File: config.mk
export PLATFORM = asap7
export DESIGN_NAME = exp_dispatch_flat
export DESIGN_NICKNAME = d
export VERILOG_FILES = /design/src/rtl/exp_pkg.sv /design/src/rtl/exp_dispatch_if.sv /design/src/rtl/exp_req_fifo.sv /design/src/rtl/exp_dispatch.sv /design/src/flat_wrapper.sv
export SDC_FILE = /design/constraint.sdc
export NUM_CORES = 1
export LEC_CHECK = 0
export BUFFER_PORTS_ARGS = -buffer_cell BUFx3_ASAP7_75t_R
export CORE_MARGIN = 2
export CORE_UTILIZATION = 59
export CORNER = WC
export DETAILED_ROUTE_END_ITERATION = 7
export PLACE_DENSITY = 0.81
export SETUP_SLACK_MARGIN = 2.0
export SLEW_MARGIN = 40
export SYNTH_ARGS = -nofsm -noshare
export SYNTH_HDL_FRONTEND = slang
export SYNTH_SLANG_ARGS = --single-unit
File: constraint.sdc
# times in ps, capacitances in fF
create_clock -name clk -period 693 [get_ports clk]
set_input_delay 69.3 -clock clk [delete_from_list [all_inputs] [get_ports clk]]
set_output_delay 69.3 -clock clk [all_outputs]
set_load 5 [all_outputs]
File: src/rtl/exp_pkg.sv
// Shared definitions for the exponent-engine dispatcher: default sizes and FSM state encoding.
// Latency/backpressure: n/a (types and constants only).
package exp_pkg;

    localparam int DEF_WIDTH   = 16;
    localparam int DEF_DEPTH   = 4;
    localparam int DEF_TIMEOUT = 32;

    // Engine state register needs this many WAIT cycles before eng_done is trustworthy.
    localparam int ENG_BLIND = 2;

    typedef enum logic [2:0] {
        ST_IDLE  = 3'd0,
        ST_ISSUE = 3'd1,
        ST_WAIT  = 3'd2,
        ST_RESP  = 3'd3,
        ST_CLR   = 3'd4
    } state_t;

endpackage

File: src/rtl/exp_dispatch_if.sv
// Request, engine and result handshakes of the dispatcher; master = dispatcher, slave = environment.
// Latency/backpressure: wiring only; valid/ready on request and result, start/done/clr on engine.
interface exp_dispatch_if import exp_pkg::*; #(parameter int WIDTH = DEF_WIDTH);

    logic             in_valid;
    logic             in_ready;
    logic [WIDTH-1:0] in_c;
    logic [WIDTH-1:0] in_j;

    logic             eng_start;
    logic [WIDTH-1:0] eng_c;
    logic [WIDTH-1:0] eng_j;
    logic             eng_done;
    logic [WIDTH-1:0] eng_g;
    logic             eng_clr;

    logic             out_valid;
    logic             out_ready;
    logic [WIDTH-1:0] out_g;
    logic             out_err;

    modport master (
        input  in_valid, in_c, in_j, eng_done, eng_g, out_ready,
        output in_ready, eng_start, eng_c, eng_j, eng_clr, out_valid, out_g, out_err
    );

    modport slave (
        output in_valid, in_c, in_j, eng_done, eng_g, out_ready,
        input  in_ready, eng_start, eng_c, eng_j, eng_clr, out_valid, out_g, out_err
    );

endinterface

File: src/rtl/exp_req_fifo.sv
// DEPTH-entry synchronous request FIFO, head visible combinationally on rdata.
// Latency: 1 cycle push-to-nonempty; a push while full is taken only together with a pop.
module exp_req_fifo import exp_pkg::*; #(
    parameter int DW    = 2 * DEF_WIDTH,
    parameter int DEPTH = DEF_DEPTH
) (
    input  logic          clk,
    input  logic          rst,
    input  logic          push,
    input  logic [DW-1:0] wdata,
    input  logic          pop,
    output logic [DW-1:0] rdata,
    output logic          full,
    output logic          empty
);

    localparam int AW = $clog2(DEPTH);

    logic [AW:0]   wptr;
    logic [AW:0]   rptr;
    logic [DW-1:0] mem [DEPTH];
    logic          do_push;
    logic          do_pop;

    // Extra pointer bit distinguishes full from empty when the indices match.
    assign empty   = (wptr == rptr);
    assign full    = (wptr[AW] != rptr[AW]) && (wptr[AW-1:0] == rptr[AW-1:0]);
    assign do_pop  = pop && !empty;
    assign do_push = push && (!full || do_pop);
    assign rdata   = mem[rptr[AW-1:0]];

    always_ff @(posedge clk) begin
        if (rst) begin
            wptr <= '0;
            rptr <= '0;
        end else begin
            if (do_push) wptr <= wptr + (AW+1)'(1);
            if (do_pop)  rptr <= rptr + (AW+1)'(1);
        end
    end

    always_ff @(posedge clk) begin
        if (do_push) mem[wptr[AW-1:0]] <= wdata;
    end

endmodule

File: src/rtl/exp_dispatch.sv
// Queues (c, j) requests, screens operands, runs one engine job at a time with a timeout, returns g or error.
// Latency: error result 2 cycles after accept, out_valid 1 cycle after eng_done; in_ready drops when FIFO full.
module exp_dispatch import exp_pkg::*; #(
    parameter int WIDTH   = DEF_WIDTH,
    parameter int DEPTH   = DEF_DEPTH,
    parameter int TIMEOUT = DEF_TIMEOUT
) (
    input  logic            clk,
    input  logic            rst,
    exp_dispatch_if.master  bus
);

    localparam int             TW     = $clog2(TIMEOUT) + 1;
    localparam logic [TW-1:0]  T_LAST = TW'(TIMEOUT - 1);
    localparam logic [TW-1:0]  T_OPEN = TW'(ENG_BLIND + 1);

    state_t             state;
    logic [TW-1:0]      timer;
    logic               rdy_q;
    logic               start_q;
    logic               clr_q;
    logic [WIDTH-1:0]   eng_c_q;
    logic [WIDTH-1:0]   eng_j_q;
    logic               out_valid_q;
    logic [WIDTH-1:0]   out_g_q;
    logic               out_err_q;

    logic               full;
    logic               empty;
    logic               push;
    logic               pop;
    logic [2*WIDTH-1:0] head;
    logic [WIDTH-1:0]   head_c;
    logic [WIDTH-1:0]   head_j;

    assign bus.in_ready  = rdy_q && !full;
    assign bus.eng_start = start_q;
    assign bus.eng_c     = eng_c_q;
    assign bus.eng_j     = eng_j_q;
    assign bus.eng_clr   = clr_q;
    assign bus.out_valid = out_valid_q;
    assign bus.out_g     = out_g_q;
    assign bus.out_err   = out_err_q;

    assign push   = bus.in_valid && bus.in_ready;
    assign pop    = (state == ST_IDLE) && !empty;
    assign head_c = head[2*WIDTH-1:WIDTH];
    assign head_j = head[WIDTH-1:0];

    exp_req_fifo #(.DW(2*WIDTH), .DEPTH(DEPTH)) u_fifo (
        .clk   (clk),
        .rst   (rst),
        .push  (push),
        .wdata ({bus.in_c, bus.in_j}),
        .pop   (pop),
        .rdata (head),
        .full  (full),
        .empty (empty)
    );

    always_ff @(posedge clk) begin
        if (rst) begin
            state       <= ST_IDLE;
            timer       <= '0;
            rdy_q       <= 1'b0;
            start_q     <= 1'b0;
            clr_q       <= 1'b1;
            eng_c_q     <= '0;
            eng_j_q     <= '0;
            out_valid_q <= 1'b0;
            out_g_q     <= '0;
            out_err_q   <= 1'b0;
        end else begin
            rdy_q   <= 1'b1;
            start_q <= 1'b0;
            clr_q   <= 1'b0;
            // Timer is cleared on issue, so it reads 0 during the eng_start cycle.
            if (timer != '1) timer <= timer + TW'(1);

            case (state)
                ST_IDLE: begin
                    if (!empty) begin
                        if (head_c < WIDTH'(2) || head_j == '0) begin
                            out_g_q     <= '0;
                            out_err_q   <= 1'b1;
                            out_valid_q <= 1'b1;
                            state       <= ST_RESP;
                        end else begin
                            eng_c_q <= head_c;
                            eng_j_q <= head_j;
                            start_q <= 1'b1;
                            timer   <= '0;
                            state   <= ST_ISSUE;
                        end
                    end
                end
                ST_ISSUE: state <= ST_WAIT;
                ST_WAIT: begin
                    if (timer >= T_OPEN && bus.eng_done) begin
                        out_g_q     <= bus.eng_g;
                        out_err_q   <= 1'b0;
                        out_valid_q <= 1'b1;
                        state       <= ST_RESP;
                    end else if (timer == T_LAST) begin
                        out_g_q     <= '0;
                        out_err_q   <= 1'b1;
                        out_valid_q <= 1'b1;
                        state       <= ST_RESP;
                    end
                end
                ST_RESP: begin
                    if (bus.out_ready) begin
                        out_valid_q <= 1'b0;
                        clr_q       <= 1'b1;
                        state       <= ST_CLR;
                    end
                end
                ST_CLR:  state <= ST_IDLE;
                default: state <= ST_IDLE;
            endcase
        end
    end

endmodule

File: src/flat_wrapper.sv
// flat-port wrapper written by rule: the top's interface ports become plain ports
module exp_dispatch_flat import exp_pkg::*;
#(
    parameter int WIDTH   = DEF_WIDTH,
    parameter int DEPTH   = DEF_DEPTH,
    parameter int TIMEOUT = DEF_TIMEOUT
)
  (clk, rst, bus_in_valid, bus_in_c, bus_in_j, bus_eng_done, bus_eng_g, bus_out_ready, bus_in_ready, bus_eng_start, bus_eng_c, bus_eng_j, bus_eng_clr, bus_out_valid, bus_out_g, bus_out_err);
  exp_dispatch_if #(.WIDTH(WIDTH)) bus_i ();
  input  logic clk;
  input  logic rst;
  input wire logic [$bits(bus_i.in_valid)-1:0] bus_in_valid;
  input wire logic [$bits(bus_i.in_c)-1:0] bus_in_c;
  input wire logic [$bits(bus_i.in_j)-1:0] bus_in_j;
  input wire logic [$bits(bus_i.eng_done)-1:0] bus_eng_done;
  input wire logic [$bits(bus_i.eng_g)-1:0] bus_eng_g;
  input wire logic [$bits(bus_i.out_ready)-1:0] bus_out_ready;
  output wire logic [$bits(bus_i.in_ready)-1:0] bus_in_ready;
  output wire logic [$bits(bus_i.eng_start)-1:0] bus_eng_start;
  output wire logic [$bits(bus_i.eng_c)-1:0] bus_eng_c;
  output wire logic [$bits(bus_i.eng_j)-1:0] bus_eng_j;
  output wire logic [$bits(bus_i.eng_clr)-1:0] bus_eng_clr;
  output wire logic [$bits(bus_i.out_valid)-1:0] bus_out_valid;
  output wire logic [$bits(bus_i.out_g)-1:0] bus_out_g;
  output wire logic [$bits(bus_i.out_err)-1:0] bus_out_err;
  assign bus_i.in_valid = bus_in_valid;
  assign bus_i.in_c = bus_in_c;
  assign bus_i.in_j = bus_in_j;
  assign bus_i.eng_done = bus_eng_done;
  assign bus_i.eng_g = bus_eng_g;
  assign bus_i.out_ready = bus_out_ready;
  assign bus_in_ready = bus_i.in_ready;
  assign bus_eng_start = bus_i.eng_start;
  assign bus_eng_c = bus_i.eng_c;
  assign bus_eng_j = bus_i.eng_j;
  assign bus_eng_clr = bus_i.eng_clr;
  assign bus_out_valid = bus_i.out_valid;
  assign bus_out_g = bus_i.out_g;
  assign bus_out_err = bus_i.out_err;
  exp_dispatch #(.WIDTH(WIDTH), .DEPTH(DEPTH), .TIMEOUT(TIMEOUT)) u_core (.clk(clk), .rst(rst), .bus(bus_i));
endmodule
File: asap7_excerpts/config.mk
# From asap7/config.mk (excerpt)
# A value set with ?= is a default, which the design's own settings replace.
export DONT_USE_CELLS          = *x1p*_ASAP7* *xp*_ASAP7*
export DONT_USE_CELLS          += SDF* ICG*
export MIN_ROUTING_LAYER       ?= M2
export MIN_CLK_ROUTING_LAYER   ?= M4
export MAX_ROUTING_LAYER       ?= M7
File: asap7_excerpts/tech.lef
# From asap7/lef/asap7_tech_1x_201209.lef (excerpt)
LAYER M1
  TYPE ROUTING ;
  DIRECTION VERTICAL ;
  PITCH 0.036 ;
  WIDTH 0.018 ;
END M1
LAYER M2
  TYPE ROUTING ;
  DIRECTION HORIZONTAL ;
  WIDTH 0.018 ;
  PITCH 0.045 0.036 ;
END M2
LAYER M3
  TYPE ROUTING ;
  DIRECTION VERTICAL ;
  PITCH 0.036 ;
  WIDTH 0.018 ;
END M3
LAYER M4
  TYPE ROUTING ;
  DIRECTION HORIZONTAL ;
  PITCH 0.048 ;
  WIDTH 0.024 ;
END M4
LAYER M5
  TYPE ROUTING ;
  DIRECTION VERTICAL ;
  PITCH 0.048 ;
  WIDTH 0.024 ;
END M5
LAYER M6
  TYPE ROUTING ;
  DIRECTION HORIZONTAL ;
  PITCH 0.064 ;
  WIDTH 0.032 ;
END M6
LAYER M7
  TYPE ROUTING ;
  DIRECTION VERTICAL ;
  PITCH 0.064 ;
  WIDTH 0.032 ;
  TYPE ROUTING ;
  DIRECTION VERTICAL ;
END M7
# From asap7/lef/asap7sc7p5t_28_R_1x_220121a.lef (excerpt)
SITE asap7sc7p5t
  CLASS CORE ;
  SIZE 0.054 BY 0.270 ;
END asap7sc7p5t
File: asap7_excerpts/setRC.tcl
# From asap7/setRC.tcl (excerpt)
# kohm/um and fF/um, for estimates until the routed wires are extracted.
set_layer_rc -layer M2 -resistance 4.62311E-02 -capacitance 1.84542E-01
set_layer_rc -layer M3 -resistance 3.63251E-02 -capacitance 1.53955E-01
set_layer_rc -layer M4 -resistance 2.03083E-02 -capacitance 1.89434E-01
set_layer_rc -layer M5 -resistance 1.93005E-02 -capacitance 1.71593E-01
set_layer_rc -layer M6 -resistance 1.18619E-02 -capacitance 1.76146E-01
set_layer_rc -layer M7 -resistance 1.25311E-02 -capacitance 1.47030E-01
set_wire_rc -signal -resistance 3.23151E-02 -capacitance 1.73323E-01
set_wire_rc -clock -resistance 5.13971E-02 -capacitance 1.44549E-01
File: asap7_excerpts/cells.lib
/* Parts of the Liberty data used for synthesis and timing (excerpt, values as in the source).
   Cells: for some kinds of gate, the type with the most instances after synthesis of the first run.
   It also covers part of the worst setup path after layout of the first run. Some of that path's
   arcs have their delay table, in full. Of an arc's conditions, only those that set its delay on
   the path are kept. Further tables are examples, with their first few index points only. Units and
   nominal conditions, the same in each file, are given once. Everything else is left out. */
/* asap7/lib/NLDM/asap7sc7p5t_AO_RVT_SS_nldm_211120.lib.gz */
library (asap7sc7p5t_AO_RVT_SS_nldm_211120) {
  delay_model : table_lookup;
  capacitive_load_unit (1,ff);
  leakage_power_unit : "1pW";
  time_unit : "1ps";
  voltage_unit : "1V";
  nom_temperature : 100;
  nom_voltage : 0.63;
  operating_conditions (PVT_0P63V_100C) {
    process : 1;
    temperature : 100;
    voltage : 0.63;
  }
  lu_table_template (delay_template_7x7_x1) {
    variable_1 : input_net_transition;
    variable_2 : total_output_net_capacitance;
  }
  cell (AO21x1_ASAP7_75t_R) {
    area : 0.08748;
    leakage_power () {
      value : 1595.57;
    }
    pin (Y) {
      direction : output;
      function : "(A1 * A2) + (B)";
    }
    pin (A1) {
      direction : input;
      capacitance : 0.514506;
      rise_capacitance : 0.514506;
      fall_capacitance : 0.50706;
    }
    pin (A2) {
      direction : input;
      capacitance : 0.528252;
      rise_capacitance : 0.528014;
      fall_capacitance : 0.528252;
    }
    pin (B) {
      direction : input;
      capacitance : 0.529141;
      rise_capacitance : 0.525341;
      fall_capacitance : 0.529141;
    }
  }
  cell (AO22x2_ASAP7_75t_R) {
    area : 0.1458;
    pin (Y) {
      direction : output;
      function : "(A1 * A2) + (B1 * B2)";
      timing () {
        related_pin : "A2";
        timing_sense : positive_unate;
        timing_type : combinational;
        when : "(A1 * !B1 * B2)";
        cell_rise (delay_template_7x7_x1) {
          index_1 ("5, 10, 20, 40, 80, 160, 320");
          index_2 ("1.44, 2.88, 5.76, 11.52, 23.04, 46.08, 92.16");
          values ( \
            "31.958, 37.9559, 48.2706, 67.3506, 104.538, 178.481, 326.063", \
            "33.6226, 39.6272, 49.8981, 68.9821, 106.242, 180.187, 327.73", \
            "36.7082, 42.6879, 52.9975, 72.0861, 109.292, 183.23, 330.818", \
            "43.5504, 49.5259, 59.8363, 78.9256, 116.148, 190.089, 337.706", \
            "54.4417, 60.5584, 71.0079, 90.1518, 127.37, 201.341, 348.955", \
            "69.6327, 76.0389, 86.7058, 105.958, 143.394, 217.377, 364.975", \
            "90.2688, 97.4205, 108.707, 128.084, 165.418, 239.553, 387.221" \
          );
        }
      }
    }
    pin (A1) {
      direction : input;
      capacitance : 0.470834;
      rise_capacitance : 0.470834;
      fall_capacitance : 0.46931;
    }
    pin (A2) {
      direction : input;
      capacitance : 0.516788;
      rise_capacitance : 0.513191;
      fall_capacitance : 0.516788;
    }
    pin (B1) {
      direction : input;
      capacitance : 0.504317;
      rise_capacitance : 0.504317;
      fall_capacitance : 0.497997;
    }
    pin (B2) {
      direction : input;
      capacitance : 0.543511;
      rise_capacitance : 0.543511;
      fall_capacitance : 0.543232;
    }
  }
}
/* asap7/lib/NLDM/asap7sc7p5t_INVBUF_RVT_SS_nldm_220122.lib.gz */
library (asap7sc7p5t_INVBUF_RVT_SS_nldm_211120) {
  cell (INVx1_ASAP7_75t_R) {
    area : 0.04374;
    leakage_power () {
      value : 707.158;
    }
    pin (Y) {
      direction : output;
      function : "!A";
    }
    pin (A) {
      direction : input;
      capacitance : 0.578766;
      rise_capacitance : 0.578766;
      fall_capacitance : 0.578112;
    }
  }
}
/* asap7/lib/NLDM/asap7sc7p5t_OA_RVT_SS_nldm_211120.lib.gz */
library (asap7sc7p5t_OA_RVT_SS_nldm_211120) {
  lu_table_template (delay_template_7x7_x1) {
    variable_1 : input_net_transition;
    variable_2 : total_output_net_capacitance;
  }
  cell (OAI22x1_ASAP7_75t_R) {
    area : 0.1458;
    pin (Y) {
      direction : output;
      function : "(!A1 * !A2) + (!B1 * !B2)";
      timing () {
        related_pin : "A2";
        timing_sense : negative_unate;
        timing_type : combinational;
        when : "(!A1 * B1 * !B2)";
        cell_rise (delay_template_7x7_x1) {
          index_1 ("5, 10, 20, 40, 80, 160, 320");
          index_2 ("0.72, 1.44, 2.88, 5.76, 11.52, 23.04, 46.08");
          values ( \
            "15.5717, 20.4831, 29.9923, 48.48, 84.9692, 157.787, 303.349", \
            "16.8173, 21.7724, 31.322, 49.8663, 86.4062, 159.251, 304.834", \
            "19.7373, 24.5954, 34.2334, 52.8606, 89.3982, 162.234, 307.779", \
            "24.9835, 30.7957, 40.4814, 58.7837, 95.6056, 168.458, 314.483", \
            "31.8935, 39.5058, 51.9166, 72.0764, 108.483, 181.188, 326.338", \
            "41.1291, 50.7767, 67.3139, 93.6715, 134.871, 207.558, 352.665", \
            "53.1043, 65.6763, 86.8784, 121.826, 176.064, 259.556, 403.354" \
          );
        }
      }
    }
    pin (A1) {
      direction : input;
      capacitance : 0.986373;
      rise_capacitance : 0.978498;
      fall_capacitance : 0.986373;
    }
    pin (A2) {
      direction : input;
      capacitance : 1.12479;
      rise_capacitance : 1.12479;
      fall_capacitance : 1.12278;
    }
    pin (B1) {
      direction : input;
      capacitance : 0.900174;
      rise_capacitance : 0.900174;
      fall_capacitance : 0.897666;
    }
    pin (B2) {
      direction : input;
      capacitance : 1.03847;
      rise_capacitance : 1.03847;
      fall_capacitance : 1.02743;
    }
  }
}
/* asap7/lib/NLDM/asap7sc7p5t_SEQ_RVT_SS_nldm_220123.lib */
library (asap7sc7p5t_SEQ_RVT_SS_nldm_220123) {
  lu_table_template (delay_template_7x7) {
    variable_1 : input_net_transition;
    variable_2 : total_output_net_capacitance;
  }
  power_lut_template (passive_power_template_7x1) {
    variable_1 : input_transition_time;
  }
  cell (DFFHQNx1_ASAP7_75t_R) {
    area : 0.2916;
    leakage_power () {
      value : 3148.24;
    }
    pin (QN) {
      direction : output;
      function : "IQN";
    }
    pin (CLK) {
      direction : input;
      capacitance : 0.446638;
      rise_capacitance : 0.446567;
      fall_capacitance : 0.446638;
      internal_power () {
        when : "(!D * !QN)";
        fall_power (passive_power_template_7x1) {
          index_1 ("5, 10, 20");
          values ( \
            "0.451302, 0.449199, 0.445102" \
          );
        }
      }
    }
    pin (D) {
      direction : input;
      capacitance : 0.524726;
      rise_capacitance : 0.524726;
      fall_capacitance : 0.518657;
    }
    ff (IQN,IQNN) {
      clocked_on : "CLK";
      next_state : "!D";
    }
  }
  cell (DFFHQNx3_ASAP7_75t_R) {
    area : 0.32076;
    pin (QN) {
      direction : output;
      function : "IQN";
      timing () {
        related_pin : "CLK";
        timing_sense : non_unate;
        timing_type : rising_edge;
        cell_fall (delay_template_7x7) {
          index_1 ("5, 10, 20, 40, 80, 160, 320");
          index_2 ("1.44, 2.88, 5.76, 11.52, 23.04, 46.08, 92.16");
          values ( \
            "101.417, 109.181, 121.636, 140.162, 167.208, 211.193, 289.426", \
            "103.338, 111.086, 123.555, 142.097, 169.209, 213.121, 291.38", \
            "106.925, 114.678, 127.128, 145.661, 172.727, 216.691, 294.949", \
            "113.859, 121.628, 134.066, 152.595, 179.669, 223.633, 301.893", \
            "124.55, 132.312, 144.758, 163.283, 190.325, 234.322, 312.585", \
            "139.535, 147.334, 159.775, 178.304, 205.346, 249.353, 327.616", \
            "160.321, 168.084, 180.547, 199.075, 226.13, 270.046, 348.382" \
          );
        }
      }
    }
    pin (CLK) {
      direction : input;
      capacitance : 0.447474;
      rise_capacitance : 0.447474;
      fall_capacitance : 0.446853;
    }
    pin (D) {
      direction : input;
      capacitance : 0.52504;
      rise_capacitance : 0.52504;
      fall_capacitance : 0.518945;
    }
    ff (IQN,IQNN) {
      clocked_on : "CLK";
      next_state : "!D";
    }
  }
}
/* asap7/lib/NLDM/asap7sc7p5t_SIMPLE_RVT_SS_nldm_211120.lib.gz */
library (asap7sc7p5t_SIMPLE_RVT_SS_nldm_211120) {
  cell (NOR2x1_ASAP7_75t_R) {
    area : 0.08748;
    leakage_power () {
      value : 1352.53;
    }
    pin (Y) {
      direction : output;
      function : "(!A * !B)";
    }
    pin (A) {
      direction : input;
      capacitance : 0.940205;
      rise_capacitance : 0.913092;
      fall_capacitance : 0.940205;
    }
    pin (B) {
      direction : input;
      capacitance : 0.955654;
      rise_capacitance : 0.955654;
      fall_capacitance : 0.953931;
    }
  }
}
Word level (Yosys, flattened, before mapping)
Memories as Yosys holds them, arrays and structs flattened. A register that Yosys moved wholly into a read port is not among the register bits.
Index checks and enable logic that the tools add are counted.
- input port bits: 53
- RAM bits: 128
- register bits after elaboration: 68
- output and inout port bits: 53
- memories: 1
- memory list (name ; words ; width ; read ports ; clocked after memory_dff ; wr ports ; line ; text):
    u_core.u_fifo.mem ; 4 ; 32 ; 1 ; 1 ; 1 ; exp_req_fifo.sv:21 ; logic [DW-1:0] mem [DEPTH];
- bitwise gates (word level): 3
- reduce and logical (&&, ||, !) cells: 20
- $lt $le $gt $ge: 2
- equal/unequal tests: 12
- multiplexer cells: 31
- add/subtract/negate cells: 3
- operators with widths (operator ; count):
    $mux 16 ; 4
    $pmux 16 s2 ; 1
    $mux 6 ; 4
    $logic_not 16->1 ; 1
    $lt 16x2->1 const B ; 1
    $mux 1 ; 12
    $mux 3 ; 4
    $pmux 3 s4 ; 1
    $logic_and 1x1->1 ; 7
    $add 3x1->3 const B ; 2
    $add 6x1->6 const B ; 1
    $eq 3x2->1 const B ; 2
    $eq 6x5->1 const B ; 1
    $ge 6x2->1 const B ; 1
    $mux 2 ; 3
    $ne 2x2->1 const B ; 3
    $ne 6x6->1 const B ; 1
    $reduce_and 3->1 ; 2
    $reduce_and 5->1 ; 1
    $reduce_and 4->1 ; 1
    $eq 3x1->1 const B ; 1
    $eq 3x3->1 ; 1
    $logic_not 3->1 ; 1
    $ne 3x1->1 const B ; 1
    other kinds (10) ; 14

Longest topological paths before layout
Gate-level depths: netlist of the first run.
- depth after elaboration: 8
- mapped depth: 11
- gate-level depth less buffers: 7

Modules after synthesis
A second synthesis of the first run with hierarchy kept.
- cell total of the unflattened synthesis: 1056
- area, all modules: 129.631 um^2
- by module, submodules not included (module ; sequential area each (um^2) ; cells an instance ; area an instance (um^2) ; times used):
    exp_req_fifo ; 39.658 ; 786 ; 93.370 ; 1
    exp_dispatch ; 18.079 ; 270 ; 36.260 ; 1

Worst setup path after synthesis of the first run
No wires, ideal clock.
- path kind: reg-to-reg
- start: register with a tool-made name
- end: register u_core.eng_c_q[0], in the netlist u_core.bus.eng_c[0]
- path buffers: 3
- arrival: 510.3 ps
- setup slack: 152.8 ps
- stages on the path, launching flop included: 11
- required time: 663.1 ps
- path through: DFFHQNx1 -> INVx3 -> BUFx4 -> AO211x2 -> AND4x1 -> AND5x1 -> AO22x2 -> OAI21x1 -> BUFx6f -> BUFx12f -> OAI22x1
- RTL lines (item ; line ; text):
    end signal, assigned ; exp_dispatch.sv:68 ; eng_c_q <= '0;
    end signal, assigned ; exp_dispatch.sv:89 ; eng_c_q <= head_c;
    end, declared ; exp_dispatch.sv:22 ; logic [WIDTH-1:0] eng_c_q;

The excerpt's cells in the synthesized netlist of the first run
- cells by type (cell ; count ; area of all instances (um^2)):
    DFFHQNx1 ; 198 ; 57.737
    NOR2x1 ; 159 ; 13.909
    AO21x1 ; 134 ; 11.722
    INVx1 ; 83 ; 3.630
    OAI22x1 ; 32 ; 4.666
    AO22x2 ; 1 ; 0.146
    types not in the excerpt (26) ; 329 ; 39.089
    total ; 936 ; 130.899

Worst setup path after layout of the first run, arc by arc
Loads are pin plus wire capacitance. Wire resistance can move a delay away from a plain table lookup.
- path kind: reg-to-reg
- clock arrival at the launching flip-flop: 125.2 ps
- arc by arc (cell ; timing arc ; transitions ; wire delay to the input (ps) ; input slew (ps) ; load capacitance (fF) ; arc delay (ps)):
    DFFHQNx3 ; CLK->QN ; rise->fall ; 0.0 ; 26.8 ; 2.83 ; 116.7
    INVx3 ; A->Y ; fall->rise ; 0.1 ; 51.6 ; 17.99 ; 58.4
    BUFx5 ; A->Y ; rise->rise ; 3.4 ; 99.5 ; 12.51 ; 71.9
    AO211x2 ; A2->Y ; rise->rise ; 1.8 ; 47.6 ; 1.16 ; 47.7
    AND4x1 ; D->Y ; rise->rise ; 0.1 ; 21.6 ; 0.64 ; 46.0
    AND5x1 ; D->Y ; rise->rise ; 0.1 ; 21.4 ; 2.39 ; 72.3
    AO22x2 ; A2->Y ; rise->rise ; 0.4 ; 48.3 ; 2.18 ; 48.8
    OAI21x1 ; A2->Y ; rise->fall ; 0.1 ; 25.4 ; 1.14 ; 18.0
    BUFx6f ; A->Y ; fall->fall ; 0.1 ; 41.6 ; 47.28 ; 69.1
    OAI22x1 ; A2->Y ; fall->rise ; 12.9 ; 103.2 ; 0.67 ; 34.0
- arrival: 727.1 ps
- required time: 789.5 ps
- setup slack: 62.3 ps

==> impl_metrics.ini, run 1 <==
[detailed_routing]
route.final.wire_length_um = 2360
via_per_inst = 6.76
detail-route-antenna-nets = 0
m4WireLength_um = 174
wl_m2_um = 1020
drt_iter0_drc = 261
routedWlPerCell_um = 1.95
route.top_layer_used = M5
m3RoutedLength_um = 1110
via_count = 8190
residual_drc_count = 0
drt_pre_antenna_iters = 4

[clock_network]
ctsLongestPathBuffers = 2
ctsResizeCount = 0
path_clk_slew_ps = 27
htreeDepth = 4
clock_net_sink_count = 198
clkLatencyLatePin_ps = 127
clock_root_buffer = BUFx4_ASAP7_75t_R
numCtsBuffers = 17
tritoncts = done

[critical_path]
crit_path_top_delay_cell = DFFHQNx3_ASAP7_75t_R
timing.critical_path.cells = INVx3 > BUFx5 > AO211x2 > AND4x1 > AND5x1 > AO22x2 > OAI21x1 > BUFx6f > OAI22x1
crit_buf_inv = 3
critical_path_class = reg2reg
worst_setup_path_start_kind = flip-flop
critical_path.endpoint_type = flip-flop
critical_path_data_required_time_ps = 789
timing.critical_path.slowest_cell_delay_ps = 117
worst_path_top_cell_family_by_delay = buffers and inverters
crit_path_max_fanout = 38
cp_data_arrival_time_ps = 727

[power]
int_pwr_uw = 684
pwr_density_cell_mw_per_mm2 = 6780
reported_leakage_power_uw = 1.81
power.share.combinational_pct = 35.9
power.net_switching_uw = 333
power.share.clock_pct = 20.9
seq_power_share_pct = 43.2
swShare_pct = 32.7
vdd_ir_drop_max_uv = 2670

[synthesis]
synthesis.area_um2 = 131
synth_cell_type_count = 32
ys_seq_area_share_pct = 44.1
postSynthRegisterBits = 198
synthesis.area_per_instance_um2 = 0.140
postSynthNetCount = 989
ys.warnings.count = 1
synth_area_leaders = DFFHQNx1_ASAP7_75t_R, NOR2x1_ASAP7_75t_R, AO21x1_ASAP7_75t_R
synth_largest_type_area_fraction_pct = 44.1
netlist_instances = 936
yosysTopAreaCell = DFFHQNx1_ASAP7_75t_R

[place]
detailedPlacementHpwl_um = 1570
worst_setup_slack_before_clock_tree_synthesis_ps = 77.9
routabilityCongestion = 0.542
port-buffer-count = 105

[status]
run_status = finished, final reports clean

[finish]
flow.area_growth_from_synthesis_pct = 14.9
insertedDiodeCount = 0
finish.net_count = 1144
final_layout_size_suffix_gt1_share_pct = 37.3

[timing]
clock.fmax_mhz = 1590
max-slew-margin-rel_pct = 43.1
tightest_slew_ps = 182
final-hold-violation-count = 0
finalClockSkew_ps = 9.27
layout_setup_ws_ps = 62.3
setup_total_neg_slack_ps = 0
final-max-slew-violation-count = 0
timing.final.setup_violations = 0
period_share_pct = 91.0
period_minus_slack_ps = 631
setup_repair_after_global_routing_missed_its_margin = no

[grt]
grt_max_degree = 83
grt_usage_pct = 7.91
grt_pass1_vias = 7427
gr-total-overflow = 0
grt_pass1_wl_um = 3790

[hold_path]
worst_min_delay_path_category = in2reg
worstHoldStart = bus_in_j[5]

[die]
effective_utilization_at_floorplan_pct = 60.7
die_x_um = 18.9
dieArea_um2 = 357
io_pins = 106
core-area_um2 = 216
die_height_um = 18.9
num_rows = 54

[flow_run]
maxcap_violations = 0
cell type report:
type | instances | area, um2
clock buffer | 21 | 4.29
clock inverter | 11 | 2.25
fill | 1045 | 65.4
inverter | 85 | 3.79
multi-input combinational | 571 | 61.1
sequential | 198 | 57.8
tap | 108 | 3.15
timing repair buffer | 218 | 18.0
path summary, 6_finish.rpt:
kind / end / slack, ps / cells past startpoint
worst min-delay path: u_core.u_fifo.mem[0][5] / 5 / 3
worst min register to register: u_core.bus.eng_c[1] / 77 / 1
worst max-delay path: u_core.bus.eng_c[11] / 62 / 9
worst max register to register: u_core.bus.eng_c[11] / 62 / 9
per-layer routing:
layer | track usage (%) | vias up
M1 | - | 3416
M2 | 19.4 | 4327
M3 | 15.1 | 380
M4 | 2.22 | 67
M5 | 1.80 | 0
M6 | 0 | 0
M7 | 0 | -
worst reg2reg max path: stages, from the launching register on:
cell	delay (ps)
DFFHQNx3_ASAP7_75t_R	117
INVx3_ASAP7_75t_R	58
BUFx5_ASAP7_75t_R	75
AO211x2_ASAP7_75t_R	49
AND4x1_ASAP7_75t_R	46
AND5x1_ASAP7_75t_R	72
AO22x2_ASAP7_75t_R	49
OAI21x1_ASAP7_75t_R	18
BUFx6f_ASAP7_75t_R	69
OAI22x1_ASAP7_75t_R	47
registers in the layout, summed over array words and instances, names as in the netlist, named ones only:
signal and flops:
u_core.bus.out_valid 1, u_core.u_fifo.wptr 3, u_core.bus.eng_start 1, u_core.rdy_q 1, u_core.bus.eng_clr 1, u_core.bus.eng_j 16
u_core.timer 6, u_core.bus.out_g 16, u_core.state 3, u_core.u_fifo.rptr 3, u_core.u_fifo.mem 128, u_core.bus.eng_c 16
u_core.bus.out_err 1
what timing repair did:
item | CTS | global route
setup buffers | 0 | 0
hold buffers | 70 | 31
hold endpoints to repair | 145 | 91
Yosys cell counts, drive strengths merged:
cell type and n:
OAI22 32, INV 85, AOI211 2, AO211 44, DFFHQN 198, AO32 16, AND5 4, AO22 1
OA31 1, OA21 3, NOR2 159, NOR3 2, NAND2 25, AND3 9, BUF 82, OR2 6
AND4 12, OA211 21, AOI22 1, OAI21 3, XNOR2 5, XOR2 3, AOI21 6, AO21 134
AND2 73, OR3 9
power by group through the flow:
stage | clock (uW) | combinational (uW) | sequential [uW]
after floorplan | 0 | 320 | 441
after global placement | 0 | 355 | 450
after detailed placement | 0 | 358 | 450
after CTS | 215 | 365 | 440
after global routing | 223 | 383 | 444
final | 213 | 365 | 440
kinds of logic after synthesis:
logic type	count (synthesis)	share of synthesized area [%]
xor gates and xnor gates	8	0.980
and+or+nand+nor	299	20.3
DFF	198	44.1
AOI/OAI and AO/OA	264	25.4
buffers and inverters	167	9.24
cells in the final DEF, fill, tap and decap left out, drive strengths merged:
cell and count:
AND2 73, AND3 9, AND4 12, AND5 4, AO21 134, AO211 44, AO22 1, AO32 16
AOI21 6, AOI211 2, AOI22 1, BUF 239, CKINVDC 5, DFFHQN 198, INV 91, NAND2 25
NOR2 159, NOR3 2, OA21 3, OA211 21, OA31 1, OAI21 3, OAI22 32, OR2 6
OR3 9, XNOR2 5, XOR2 3
metrics by stage:
| stage | hold slack [ps] | cells | power [uW] | utilization [%] | area (um2) |
|---|---|---|---|---|---|
| 2_1_floorplan | 74.3 | 936 | 761 | - | 131 |
| 3_3_place_gp | 77.1 | 1079 | 805 | 63.2 | 136 |
| 3_5_place_dp | 77.0 | 1079 | 808 | 63.3 | 136 |
| 4_1_cts | 0.0424 | 1181 | 1020 | 68.6 | 148 |
| 5_1_grt | 0.451 | 1212 | 1050 | 69.7 | 150 |
| 6_report | 5.33 | 1212 | 1020 | 69.7 | 150 |
Note: power is estimated with default switching activity, not from simulation.
==> run 2, diff against run 1 <==
--- a/config.mk
+++ b/config.mk
@@ -10,7 +10,7 @@
 export CORE_UTILIZATION = 59
 export CORNER = WC
 export DETAILED_ROUTE_END_ITERATION = 7
-export PLACE_DENSITY = 0.81
+export PLACE_DENSITY = 0.84
 export SETUP_SLACK_MARGIN = 2.0
 export SLEW_MARGIN = 40
 export SYNTH_ARGS = -nofsm -noshare
==> run 2 against run 1 <==
- combinational power increased by 1%
- routed wire length up 1.7%
- utilization increased by 0.80 points
- power rose by 1.3%
- sequential cell count did not move
- clock skew grew 4.0 ps
- global-route usage about the same
- maximum frequency decreased by 0.64%
- setup slack got worse by 4.1 ps
- non-clock buffer count grew 9
- cell area is 1.1% higher
- largest cell class unchanged
- highest routed layer unchanged
==> impl_metrics.ini, run 2 (synthesized netlist as in run 1, its figures left out) <==
[clock_network]
ctsResizeCount = 0
ctsLongestPathBuffers = 2
clock_root_buffer = BUFx4_ASAP7_75t_R
numCtsBuffers = 17
path_clk_slew_ps = 26
tritoncts = done
clkLatencyLatePin_ps = 130
clock_net_sink_count = 198
htreeDepth = 4

[status]
run_status = finished, final reports clean

[power]
pwr_density_cell_mw_per_mm2 = 6790
totalPowerFinal_uw = 1030
vdd_ir_drop_max_uv = 2270
reported_leakage_power_uw = 1.90

[detailed_routing]
routedWlPerCell_um = 1.97
m4WireLength_um = 196
via_per_inst = 6.91
via_count = 8436
route.final.wire_length_um = 2400
m3RoutedLength_um = 1100
detail-route-antenna-nets = 0
residual_drc_count = 0
drt_iter0_drc = 173
drt_pre_antenna_iters = 4
wl_m2_um = 1020

[timing]
max-slew-margin-rel_pct = 43.7
period_share_pct = 91.6
setup_total_neg_slack_ps = 0
final-max-slew-violation-count = 0
final-hold-violation-count = 0
setup_repair_after_global_routing_missed_its_margin = no
hold-worst-slack_ps = 4.74
clock.fmax_mhz = 1580
timing.final.setup_violations = 0
finalClockSkew_ps = 13.3
tightest_slew_ps = 180
period_minus_slack_ps = 635

[critical_path]
r2r_end = u_core.bus.eng_c[11]
worst_setup_path_start_kind = flip-flop
critical_path_class = reg2reg
crit_path_max_fanout = 61
cp_data_arrival_time_ps = 731
worst-r2r-cell-count = 9
critical_path_data_required_time_ps = 789
critical_path.endpoint_type = flip-flop
ff2ff_setup_slack_ps = 58

[hold_path]
min_path_cells = 2
worstHoldStart = rst
worst_min_delay_path_category = in2reg
hold-path-endpoint = u_core.u_fifo.rptr[2]

[finish]
finalCoreUtilization_pct = 70.5
insertedDiodeCount = 0
commonest_non_fill_non_tap_cells_in_the_layout = DFFHQNx1_ASAP7_75t_R, NOR2x1_ASAP7_75t_R, AO21x1_ASAP7_75t_R
finish.net_count = 1153
mostFrequentLayoutCell = DFFHQNx1_ASAP7_75t_R
instances_no_fill = 1220
largest_register_ff_count = 128
flow.area_growth_from_synthesis_pct = 16.2
final_layout_size_suffix_gt1_share_pct = 37.7

[grt]
grt_max_degree = 64
grt-busiest-layer = M2
grt_usage_pct = 7.87
use_m4_pct = 2.03
grt_pass1_vias = 7552
m3_usage_pct = 14.7
grt_pass1_wl_um = 3770
gr-total-overflow = 0
m2_usage_grt_pct = 19.1

[die]
die_height_um = 18.9
die_x_um = 18.9
effective_utilization_at_floorplan_pct = 60.7
core-area_um2 = 216
io_pins = 106
num_rows = 54
dieArea_um2 = 357

[place]
port-buffer-count = 105
detailedPlacementHpwl_um = 1640
placed_cells = 1086
routabilityCongestion = 0.535

[flow_run]
maxcap_violations = 0
==> run 2: cell types whose count changed in the layout (fill, tap and decap cells not counted), sizes merged <==
cell	previous run	this run
INV	91	89
BUF	239	252
CKINVDC	5	2
==> run 2: power by group <==
group          internal (uW)  switching, uW  total, uW
combinational            189            180        369
sequential               387           53.1        441
clock                    128           93.9        222
total                    704            326       1030
==> run 2: worst max path at each step <==
stage,end,depth (start not counted)
finish,u_core.bus.eng_c[11],9
CTS,u_core.bus.eng_c[11],9
global placement,u_core.bus.eng_c[11],9
detailed placement,u_core.bus.eng_c[11],9
global route,u_core.bus.eng_c[11],9
floorplan,u_core.bus.eng_c[0],10
==> run 2: area by class of cell <==
type,count,area [um2]
clock inverter,6,0.962
sequential,198,57.8
inverter,85,3.78
tap,108,3.15
timing repair buffer,227,20.1
multi-input combinational,571,61.1
clock buffer,25,5.25
fill,985,63.7
==> run 2: stage by stage <==
stage / cell area, um2 / worst slack [ps]
global route: 152 / 37.5
CTS: 149 / 72.7
global placement: 136 / 90.8
finish: 152 / 58.3
floorplan: 131 / 153
detailed placement: 138 / 79.6
==> run 2: repair_timing <==
action,4_1_cts,5_1_grt
hold endpoints to repair,145,106
setup endpoints to repair,0,0
hold buffers,66,34
setup buffers,0,0
==> run 2: metal layers <==
layer | vias up | part of all wire, %
M7 | - | 0
M2 | 4503 | 43
M5 | 0 | 3.7
M4 | 72 | 8.2
M1 | 3433 | -
M3 | 428 | 46
M6 | 0 | 0
==> run 2: critical path: stages, from the launching register on <==
cell and delay (ps):
DFFHQNx3_ASAP7_75t_R 101, BUFx5_ASAP7_75t_R 85, AND2x2_ASAP7_75t_R 58, AO211x2_ASAP7_75t_R 36
AND4x1_ASAP7_75t_R 52, AND5x1_ASAP7_75t_R 73, AO22x2_ASAP7_75t_R 46, OAI21x1_ASAP7_75t_R 19
BUFx2_ASAP7_75t_R 72, OAI22x1_ASAP7_75t_R 34
